### src/rtl/lampFPU_pkg.sv
// Floating-point field widths shared by the lampFPU blocks (single precision).
package lampFPU_pkg;
  localparam int LAMP_FLOAT_E_DW = 8;
  localparam int LAMP_FLOAT_F_DW = 23;
endpackage

### src/rtl/sqrt_req_arbiter.sv
// Round-robin front end sharing one SQRT_Floating_Point unit between N_REQ requesters,
// with zero/negative operand bypass and a watchdog on the unit's result.
module sqrt_req_arbiter
  import lampFPU_pkg::*;
#(
  parameter int N_REQ   = 4,
  parameter int TIMEOUT = 64
) (
  input  logic                                 clk,
  input  logic                                 rst,
  input  logic [N_REQ-1:0]                     req_valid_i,
  input  logic [N_REQ-1:0]                     req_inv_i,
  input  logic [N_REQ-1:0]                     req_s_i,
  input  logic [N_REQ*LAMP_FLOAT_E_DW-1:0]     req_e_i,
  input  logic [N_REQ*(LAMP_FLOAT_F_DW+1)-1:0] req_m_i,
  output logic [N_REQ-1:0]                     req_ready_o,
  output logic [N_REQ-1:0]                     rsp_valid_o,
  input  logic                                 rsp_ready_i,
  output logic                                 rsp_s_o,
  output logic [LAMP_FLOAT_E_DW-1:0]           rsp_e_o,
  output logic [LAMP_FLOAT_F_DW:0]             rsp_m_o,
  output logic                                 rsp_err_o,
  output logic                                 busy_o,
  output logic                                 sq_do_sqrt_o,
  output logic                                 sq_do_inv_o,
  output logic                                 sq_s_o,
  output logic [LAMP_FLOAT_E_DW-1:0]           sq_e_o,
  output logic [LAMP_FLOAT_F_DW:0]             sq_m_o,
  input  logic                                 sq_valid_i,
  input  logic                                 sq_s_i,
  input  logic [LAMP_FLOAT_E_DW-1:0]           sq_e_i,
  input  logic [LAMP_FLOAT_F_DW:0]             sq_m_i
);
  localparam int ID_W = $clog2(N_REQ);
  localparam int SC_W = ID_W + 1;
  localparam int E_DW = LAMP_FLOAT_E_DW;
  localparam int M_W  = LAMP_FLOAT_F_DW + 1;
  localparam int WD_W = $clog2(TIMEOUT);
  localparam logic [WD_W-1:0] WD_LAST = WD_W'(TIMEOUT - 1);

  typedef enum logic [1:0] {IDLE, ISSUE, WAIT, RESP} state_t;

  state_t            state_reg, state_next;
  logic [ID_W-1:0]   rr_ptr_reg, gnt_reg, gnt_idx;
  logic              gnt_found;
  logic [SC_W-1:0]   scan_idx;
  logic              inv_reg, op_s_reg;
  logic [E_DW-1:0]   op_e_reg;
  logic [M_W-1:0]    op_m_reg;
  logic              rsp_s_reg, rsp_err_reg;
  logic [E_DW-1:0]   rsp_e_reg;
  logic [M_W-1:0]    rsp_m_reg;
  logic [WD_W-1:0]   wd_reg;

  logic [E_DW-1:0]   req_e_arr [N_REQ];
  logic [M_W-1:0]    req_m_arr [N_REQ];

  genvar gi;
  generate
    for (gi = 0; gi < N_REQ; gi++) begin : g_unpack
      assign req_e_arr[gi] = req_e_i[gi*E_DW +: E_DW];
      assign req_m_arr[gi] = req_m_i[gi*M_W +: M_W];
    end
  endgenerate

  // First pending requester at or after rr_ptr, wrapping modulo N_REQ.
  always_comb begin
    gnt_found = 1'b0;
    gnt_idx   = '0;
    scan_idx  = '0;
    for (int i = 0; i < N_REQ; i++) begin
      scan_idx = {1'b0, rr_ptr_reg} + SC_W'(i);
      if (scan_idx >= SC_W'(N_REQ)) scan_idx = scan_idx - SC_W'(N_REQ);
      if (!gnt_found && req_valid_i[scan_idx[ID_W-1:0]]) begin
        gnt_found = 1'b1;
        gnt_idx   = scan_idx[ID_W-1:0];
      end
    end
  end

  logic            sel_s, sel_inv, sel_zero;
  logic [E_DW-1:0] sel_e;
  logic [M_W-1:0]  sel_m;

  assign sel_s    = req_s_i[gnt_idx];
  assign sel_inv  = req_inv_i[gnt_idx];
  assign sel_e    = req_e_arr[gnt_idx];
  assign sel_m    = req_m_arr[gnt_idx];
  assign sel_zero = (sel_m == '0);

  always_ff @(posedge clk or negedge rst) begin
    if (!rst) state_reg <= IDLE;
    else      state_reg <= state_next;
  end

  always_comb begin
    state_next = state_reg;
    case (state_reg)
      IDLE:    if (gnt_found) state_next = (sel_zero || sel_s) ? RESP : ISSUE;
      ISSUE:   state_next = WAIT;
      WAIT:    if (sq_valid_i || wd_reg == WD_LAST) state_next = RESP;
      RESP:    if (rsp_ready_i) state_next = IDLE;
      default: state_next = IDLE;
    endcase
  end

  always_ff @(posedge clk or negedge rst) begin
    if (!rst) begin
      rr_ptr_reg  <= '0;
      gnt_reg     <= '0;
      inv_reg     <= 1'b0;
      op_s_reg    <= 1'b0;
      op_e_reg    <= '0;
      op_m_reg    <= '0;
      rsp_s_reg   <= 1'b0;
      rsp_e_reg   <= '0;
      rsp_m_reg   <= '0;
      rsp_err_reg <= 1'b0;
      wd_reg      <= '0;
    end else begin
      case (state_reg)
        IDLE: if (gnt_found) begin
          gnt_reg    <= gnt_idx;
          rr_ptr_reg <= (gnt_idx == ID_W'(N_REQ - 1)) ? '0 : ID_W'(gnt_idx + ID_W'(1));
          inv_reg    <= sel_inv;
          op_s_reg   <= sel_s;
          op_e_reg   <= sel_e;
          op_m_reg   <= sel_m;
          // Bypass results are settled here; the unit path overwrites them in WAIT.
          rsp_s_reg  <= sel_zero && !sel_inv && sel_s;
          rsp_e_reg  <= '0;
          rsp_m_reg  <= '0;
          rsp_err_reg <= sel_zero ? sel_inv : sel_s;
        end
        ISSUE: wd_reg <= '0;
        WAIT: begin
          wd_reg <= wd_reg + WD_W'(1);
          if (sq_valid_i) begin
            rsp_s_reg   <= sq_s_i;
            rsp_e_reg   <= sq_e_i;
            rsp_m_reg   <= sq_m_i;
            rsp_err_reg <= 1'b0;
          end else if (wd_reg == WD_LAST) begin
            rsp_s_reg   <= 1'b0;
            rsp_e_reg   <= '0;
            rsp_m_reg   <= '0;
            rsp_err_reg <= 1'b1;
          end
        end
        default: ;
      endcase
    end
  end

  // The ready strobe is combinational from req_valid_i, so it is masked while reset is held.
  always_comb begin
    req_ready_o  = '0;
    rsp_valid_o  = '0;
    sq_do_sqrt_o = 1'b0;
    sq_do_inv_o  = 1'b0;
    sq_s_o       = 1'b0;
    sq_e_o       = '0;
    sq_m_o       = '0;
    if (state_reg == IDLE && gnt_found && rst) req_ready_o[gnt_idx] = 1'b1;
    if (state_reg == RESP) rsp_valid_o[gnt_reg] = 1'b1;
    if (state_reg == ISSUE) begin
      sq_do_sqrt_o = !inv_reg;
      sq_do_inv_o  = inv_reg;
    end
    if (state_reg == ISSUE || state_reg == WAIT) begin
      sq_s_o = op_s_reg;
      sq_e_o = op_e_reg;
      sq_m_o = op_m_reg;
    end
  end

  assign busy_o    = (state_reg != IDLE);
  assign rsp_s_o   = rsp_s_reg;
  assign rsp_e_o   = rsp_e_reg;
  assign rsp_m_o   = rsp_m_reg;
  assign rsp_err_o = rsp_err_reg;

endmodule
### config.mk
export PLATFORM = asap7
export DESIGN_NAME = sqrt_req_arbiter
export DESIGN_NICKNAME = d
export VERILOG_FILES = /design/src/rtl/lampFPU_pkg.sv /design/src/rtl/sqrt_req_arbiter.sv
export SDC_FILE = /design/constraint.sdc
export NUM_CORES = 1
export LEC_CHECK = 0
export ABC_AREA = 1
export BUFFER_PORTS_ARGS = -buffer_cell BUFx4_ASAP7_75t_R
export CORE_ASPECT_RATIO = 0.75
export CORE_UTILIZATION = 47
export CORNER = WC
export DETAILED_ROUTE_END_ITERATION = 8
export MAX_ROUTING_LAYER = M5
export PLACE_DENSITY = 0.75
export SETUP_SLACK_MARGIN = 5.0
export SLEW_MARGIN = 20
export SYNTH_ARGS = -nofsm -noshare
export SYNTH_HDL_FRONTEND = slang
export SYNTH_SLANG_ARGS = --single-unit
### constraint.sdc
# times in ps, capacitances in fF
create_clock -name clk -period 630 [get_ports clk]
set_input_delay 31.5 -clock clk [delete_from_list [all_inputs] [get_ports clk]]
set_output_delay 31.5 -clock clk [all_outputs]
set_load 0.5 [all_outputs]
## Yosys cells after proc, flatten, opt, wreduce, memory -nomap -nowiden

Cells that the tools add are included.
Widths: inputs -> output; s select.

| storage, ports and cells | value |
|---|---|
| flip-flop bits (word level) | 80 |
| latch bits | 0 |
| memory bits (writable) | 0 |
| memory bits (read-only) | 0 |
| bits of input ports | 177 |
| memories | 0 |

| operators by class | value |
|---|---|
| add/sub/neg operators | 9 |
| $mul | 0 |
| divide/modulo/power cells | 0 |
| magnitude comparators | 13 |
| eq/ne operators | 9 |
| shift operators | 0 |
| muxes and demuxes | 65 |
| bitwise operators | 1 |
| reduce and logical (&&, ||, !) cells | 25 |

Operators by type and width:

| cell | count |
|---|---|
| $mux 24 | 6 |
| $bmux 24 s2 | 1 |
| $mux 8 | 6 |
| $pmux 24 s2 | 1 |
| $mux 2 | 13 |
| $logic_not 24->1 | 1 |
| $mux 1 | 22 |
| $lt 2x3->1 const B | 6 |
| $bmux 8 s2 | 1 |
| $pmux 8 s2 | 1 |
| $bmux 1 s2 | 6 |
| $ge 3x3->1 const B | 4 |
| $pmux 6 s2 | 1 |
| $logic_and 1x1->1 | 9 |
| $mux 4 | 2 |
| $pmux 2 s4 | 1 |
| $sub 2x1->2 const B | 4 |
| $add 2x2->3 const B | 2 |
| $add 6x1->6 const B | 1 |
| $eq 2x2->1 const B | 3 |
| $eq 6x6->1 const B | 1 |
| $ne 2x2->1 const B | 3 |
| $reduce_and 3->1 | 2 |
| $reduce_bool 2->1 | 3 |
| other kinds (13) | 22 |

## Depth between registers and ports, before layout

| depth | value |
|---|---|
| depth in word-level cells | 23 |
| gate-level depth with buffers | 21 |

## Least setup slack after synthesis

OpenSTA, ideal clock, no wires.

| timing path | value |
|---|---|
| path kind | flip-flop to flip-flop |
| start | reg rr_ptr_reg[0] |
| end | reg rsp_err_reg (netlist: rsp_err_o) |
| library setup time | 37.6 ps |
| arrival | 631.7 ps |
| data required time | 592.4 ps |
| setup slack | -39.3 ps |
| stages on the path, launching flop included | 21 |
| clock period less this slack | 669.3 ps |
| cells stage by stage | DFFASRHQNx1 > BUFx6f > INVx3 > NOR2x1 > NOR2x1 > NOR2x1 > OAI21x1 > INVx1 > NAND2x1 > NAND2x1 > NAND2x2 > BUFx4f > OAI21x1 > NAND2x1 > AND2x2 > NAND2x1 > NOR2x1 > NAND2x1 > OAI21x1 > AOI21x1 > OAI21x1 |

| between the ends | value |
|---|---|
| word-level cells in the longest chain between the ends | 22 |
| elaborated cells between the ends (all ways) | 51 |

RTL lines:

| item | RTL line | RTL |
|---|---|---|
| start, declared | sqrt_req_arbiter.sv:44 | `logic [ID_W-1:0] rr_ptr_reg, gnt_reg, gnt_idx;` |
| start signal, assigned | sqrt_req_arbiter.sv:124 | `rr_ptr_reg <= (gnt_idx == ID_W'(N_REQ - 1)) ? '0 : ID_W'(gnt_idx + ID_W'(1));` |
| parallel branches: the longest is 22 deep, another holds $add 2x1->3 | -- |  |
| end signal, assigned | sqrt_req_arbiter.sv:133 | `rsp_err_reg <= sel_zero ? sel_inv : sel_s;` |
| end, declared | sqrt_req_arbiter.sv:50 | `logic rsp_s_reg, rsp_err_reg;` |

Several ways; the timed one is not identified. The select of a mux whose other input is x is not followed.
A chain may end at the register's enable or synchronous reset.

## Worst setup path after layout

Same ends and word-level chain as after synthesis.

==> impl_metrics.py <==
metrics = {
    "yosys": {
        "synth_top_area_share_pct": 33.4,
        "synth_ff_type": "DFFASRHQNx1",
        "syn_area_sq_um": 90.7,
        "synth_comb_area_leader": "simple AND/OR/NAND/NOR gates",
        "synth.avg_cell_area_sq_um": 0.122,
        "synth-compound-area-share_pct": 27.0,
        "synth-adder-area-share_pct": 0,
        "synth_cells": 744,
        "synth_simple_gate_area_share_pct": 30.3,
        "ys_ff_latch": 80,
        "yosys_warnings": 1,
        "synth_cell_types": 29,
        "synth_seq_area_share_pct": 33.4,
        "synth_xor_xnor_area_share_pct": 0.354,
        "yosysTopAreaCell": "DFFASRHQNx1",
        "async_reset_ff_share_pct": 100,
        "synthTopCellsByArea": "DFFASRHQNx1 (33%), NOR2x1 (14%), OAI21x1 (12%)",
    },
    "placement": {
        "finalWeightedCongestion": 0.614,
        "portBuffers": 254,
        "preCtsSetupSlack_ps": -59.4,
        "place_inst": 1218,
        "hpwl_microns": 2040,
    },
    "routing": {
        "wl_m3_microns": 1130,
        "drc": 0,
        "dr.pass1.iters": 3,
        "drt_iter0_markers": 106,
        "detail-route-antenna-nets": 0,
        "via_per_inst": 6.35,
        "route.m4.wl_microns": 318,
        "routedWlPerCell_microns": 1.93,
        "vias": 8399,
        "top_layer_used": "M5",
        "drt-total-wl_microns": 2550,
        "m2_length_microns": 924,
    },
    "floorplan": {
        "die_area_sq_um": 253,
        "die_x_microns": 18.0,
        "rows": 44,
        "die_y_microns": 14.0,
        "num_io_pins": 255,
        "initial_core_util_pct": 47.8,
        "core_area_sq_um": 190,
    },
    "cells_and_area": {
        "area_growth_pct": 51.9,
        "final_common_cell": "BUFx4",
        "drive_above_1_share_pct": 41.2,
        "stdcell_count": 1323,
        "n_antenna_cell": 0,
        "n_fill_cell": 990,
        "final_cell_mix": "BUFx4 (263), NOR2x1 (147), BUFx2 (134), NAND2x1 (102), INVx1 (95)",
        "num-nets-final": 1408,
    },
    "worst_setup_path": {
        "crit_chain": "BUFx6f -> BUFx6f -> NOR2x2 -> NOR2x1 -> NAND2x2 -> NOR2x1 -> NAND2x1 -> NOR2x1 -> AOI21x1 -> BUFx6f -> BUFx3 -> OAI21x1 -> NAND2x1 -> NAND2x1 -> NOR2x1 -> AND2x2 -> INVx1 -> OAI21x1 -> AOI21x1 -> OAI21x1",
        "slowest_delay_ps": 106,
        "worst-path-max-fanout": 9,
        "crit_arrival_ps": 761,
        "r2r_slack_ps": -67,
        "slowest_stage": "DFFASRHQNx1",
        "cp-end-kind": "flip-flop",
        "critPathMostFrequentCell": "NOR2x1",
        "timing_worst_setup_path_type": "flip-flop to flip-flop",
        "startpoint_type": "flip-flop",
        "critPathRequiredTime_ps": 694,
    },
    "clock_network": {
        "clk_latency_ps": 95,
        "cts.clk_slew.worst_paths_ps": 39,
        "clock_sinks": 80,
        "cts_buffers": 9,
        "h-tree-depth": 3,
        "cts_tree": "built",
        "clockBufferDepth": 2,
        "root_buffer": "BUFx4",
    },
    "timing": {
        "fin_worst_skew_ps": 6.11,
        "setup_viol": 11,
        "relSlewSlack_pct": 47.1,
        "period_share_pct": 111,
        "layout_min_cycle_time_ps": 697,
        "max_freq_mhz": 1440,
        "worst_slew_pin_slew_ps": 169,
        "setup_slack_ps": -66.5,
        "slew_violations": 0,
        "hold_violations": 0,
        "rsz0062_at_grt": "true",
    },
    "min_path": {
        "hold_class": "input port to flip-flop",
    },
    "outcome": {
        "violations": "setup timing",
        "outcome": "finished with violations",
    },
    "grt": {
        "track_usage_pct": 16.1,
        "grt_overflow_total": 0,
        "grt_pass1_vias": 7923,
        "grt_first_pass_wirelength_microns": 3990,
        "grt_max_degree": 47,
    },
    "run": {
        "max_cap_viol_count": 0,
    },
}
[synth_stat cells (all sizes together) (2+ instances only)]
library cell / instances
AND2: 34
AND3: 15
AO21: 17
AO22: 9
AO221: 6
AO32: 3
AOI21: 66
AOI22: 7
BUF: 43
DFFASRHQN: 80
INV: 99
NAND2: 106
NOR2: 150
NOR3: 2
OA21: 7
OAI21: 93
[path summary, 6_finish.rpt]
check                      cells after the start                      end                 startpoint
max                                           20    rsp_err_o$_DFFE_PN0P_  rr_ptr_reg[0]$_DFFE_PN0P_
min                                            3  op_e_reg[2]$_DFFE_PN0P_                req_e_i[18]
max reg2reg                                   20    rsp_err_o$_DFFE_PN0P_  rr_ptr_reg[0]$_DFFE_PN0P_
min reg2reg                                    3   rsp_m_o[5]$_DFFE_PN0P_     rsp_m_o[5]$_DFFE_PN0P_
max in group asynchronous                      6  op_m_reg[9]$_DFFE_PN0P_                        rst
min in group asynchronous                      4    wd_reg[4]$_DFFE_PN0P_                        rst
[worst max-delay path: cells and delay by family, from the launching register on]
family,cells,cell delay (ps)
flops,1,106
simple gates,10,259
compound gates,5,127
buf+inv,5,167
[final cells by class]
cell class / instances / area (sq um) / share of cell area (%)
Clock buffer: 10 / 1.12 / 0.815
Multi-Input combinational cell: 521 / 52.5 / 38.1
Tie cell: 80 / 3.50 / 2.54
Sequential cell: 80 / 30.3 / 22.0
Inverter: 99 / 4.58 / 3.32
Timing Repair Buffer: 440 / 42.4 / 30.8
Tap cell: 88 / 2.57 / 1.86
Clock inverter: 5 / 0.685 / 0.498
[per-layer routing]
layer	GRT usage, %	up-vias
M6	-	0
M4	4.34	180
M5	4.77	0
M2	29.4	4370
M3	22.4	597
M1	-	3252
M7	-	-
[through the flow]
| stage | TNS, ps | instance area (sq um) | hold WS [ps] | utilization [%] |
|---|---|---|---|---|
| after global routing | -754 | 138 | 0.250 | 72.5 |
| after detailed placement | -309 | 128 | 76.3 | 67.3 |
| after floorplan | -69.6 | 95.5 | 3.25 | - |
| after CTS | -402 | 136 | 1.56 | 71.6 |
| final | -455 | 138 | 4.85 | 72.5 |
| after global placement | -238 | 128 | 75.8 | 67.3 |
[logic make-up (layout without fill, tap and decap cells)]
family	after synthesis	count (layout)
other	1	80
flip-flops	80	80
buffers and inverters	142	554
AO/OA/AOI/OAI	210	210
AND/OR/NAND/NOR	309	309
XOR/XNOR	2	2
[timing repair]
item / in CTS / in global routing
hold endpoints to repair: 81 / 12
hold buffers: 68 / 4
pin swaps: 3 / 5
gates cloned: 1 / 2
endpoints found under the setup margin: 16 / 25
setup buffers: 9 / 4
Power is left out: the tool's default activity adds up to more than one toggle a clock period on the data nets, which glitch-free logic cannot reach.
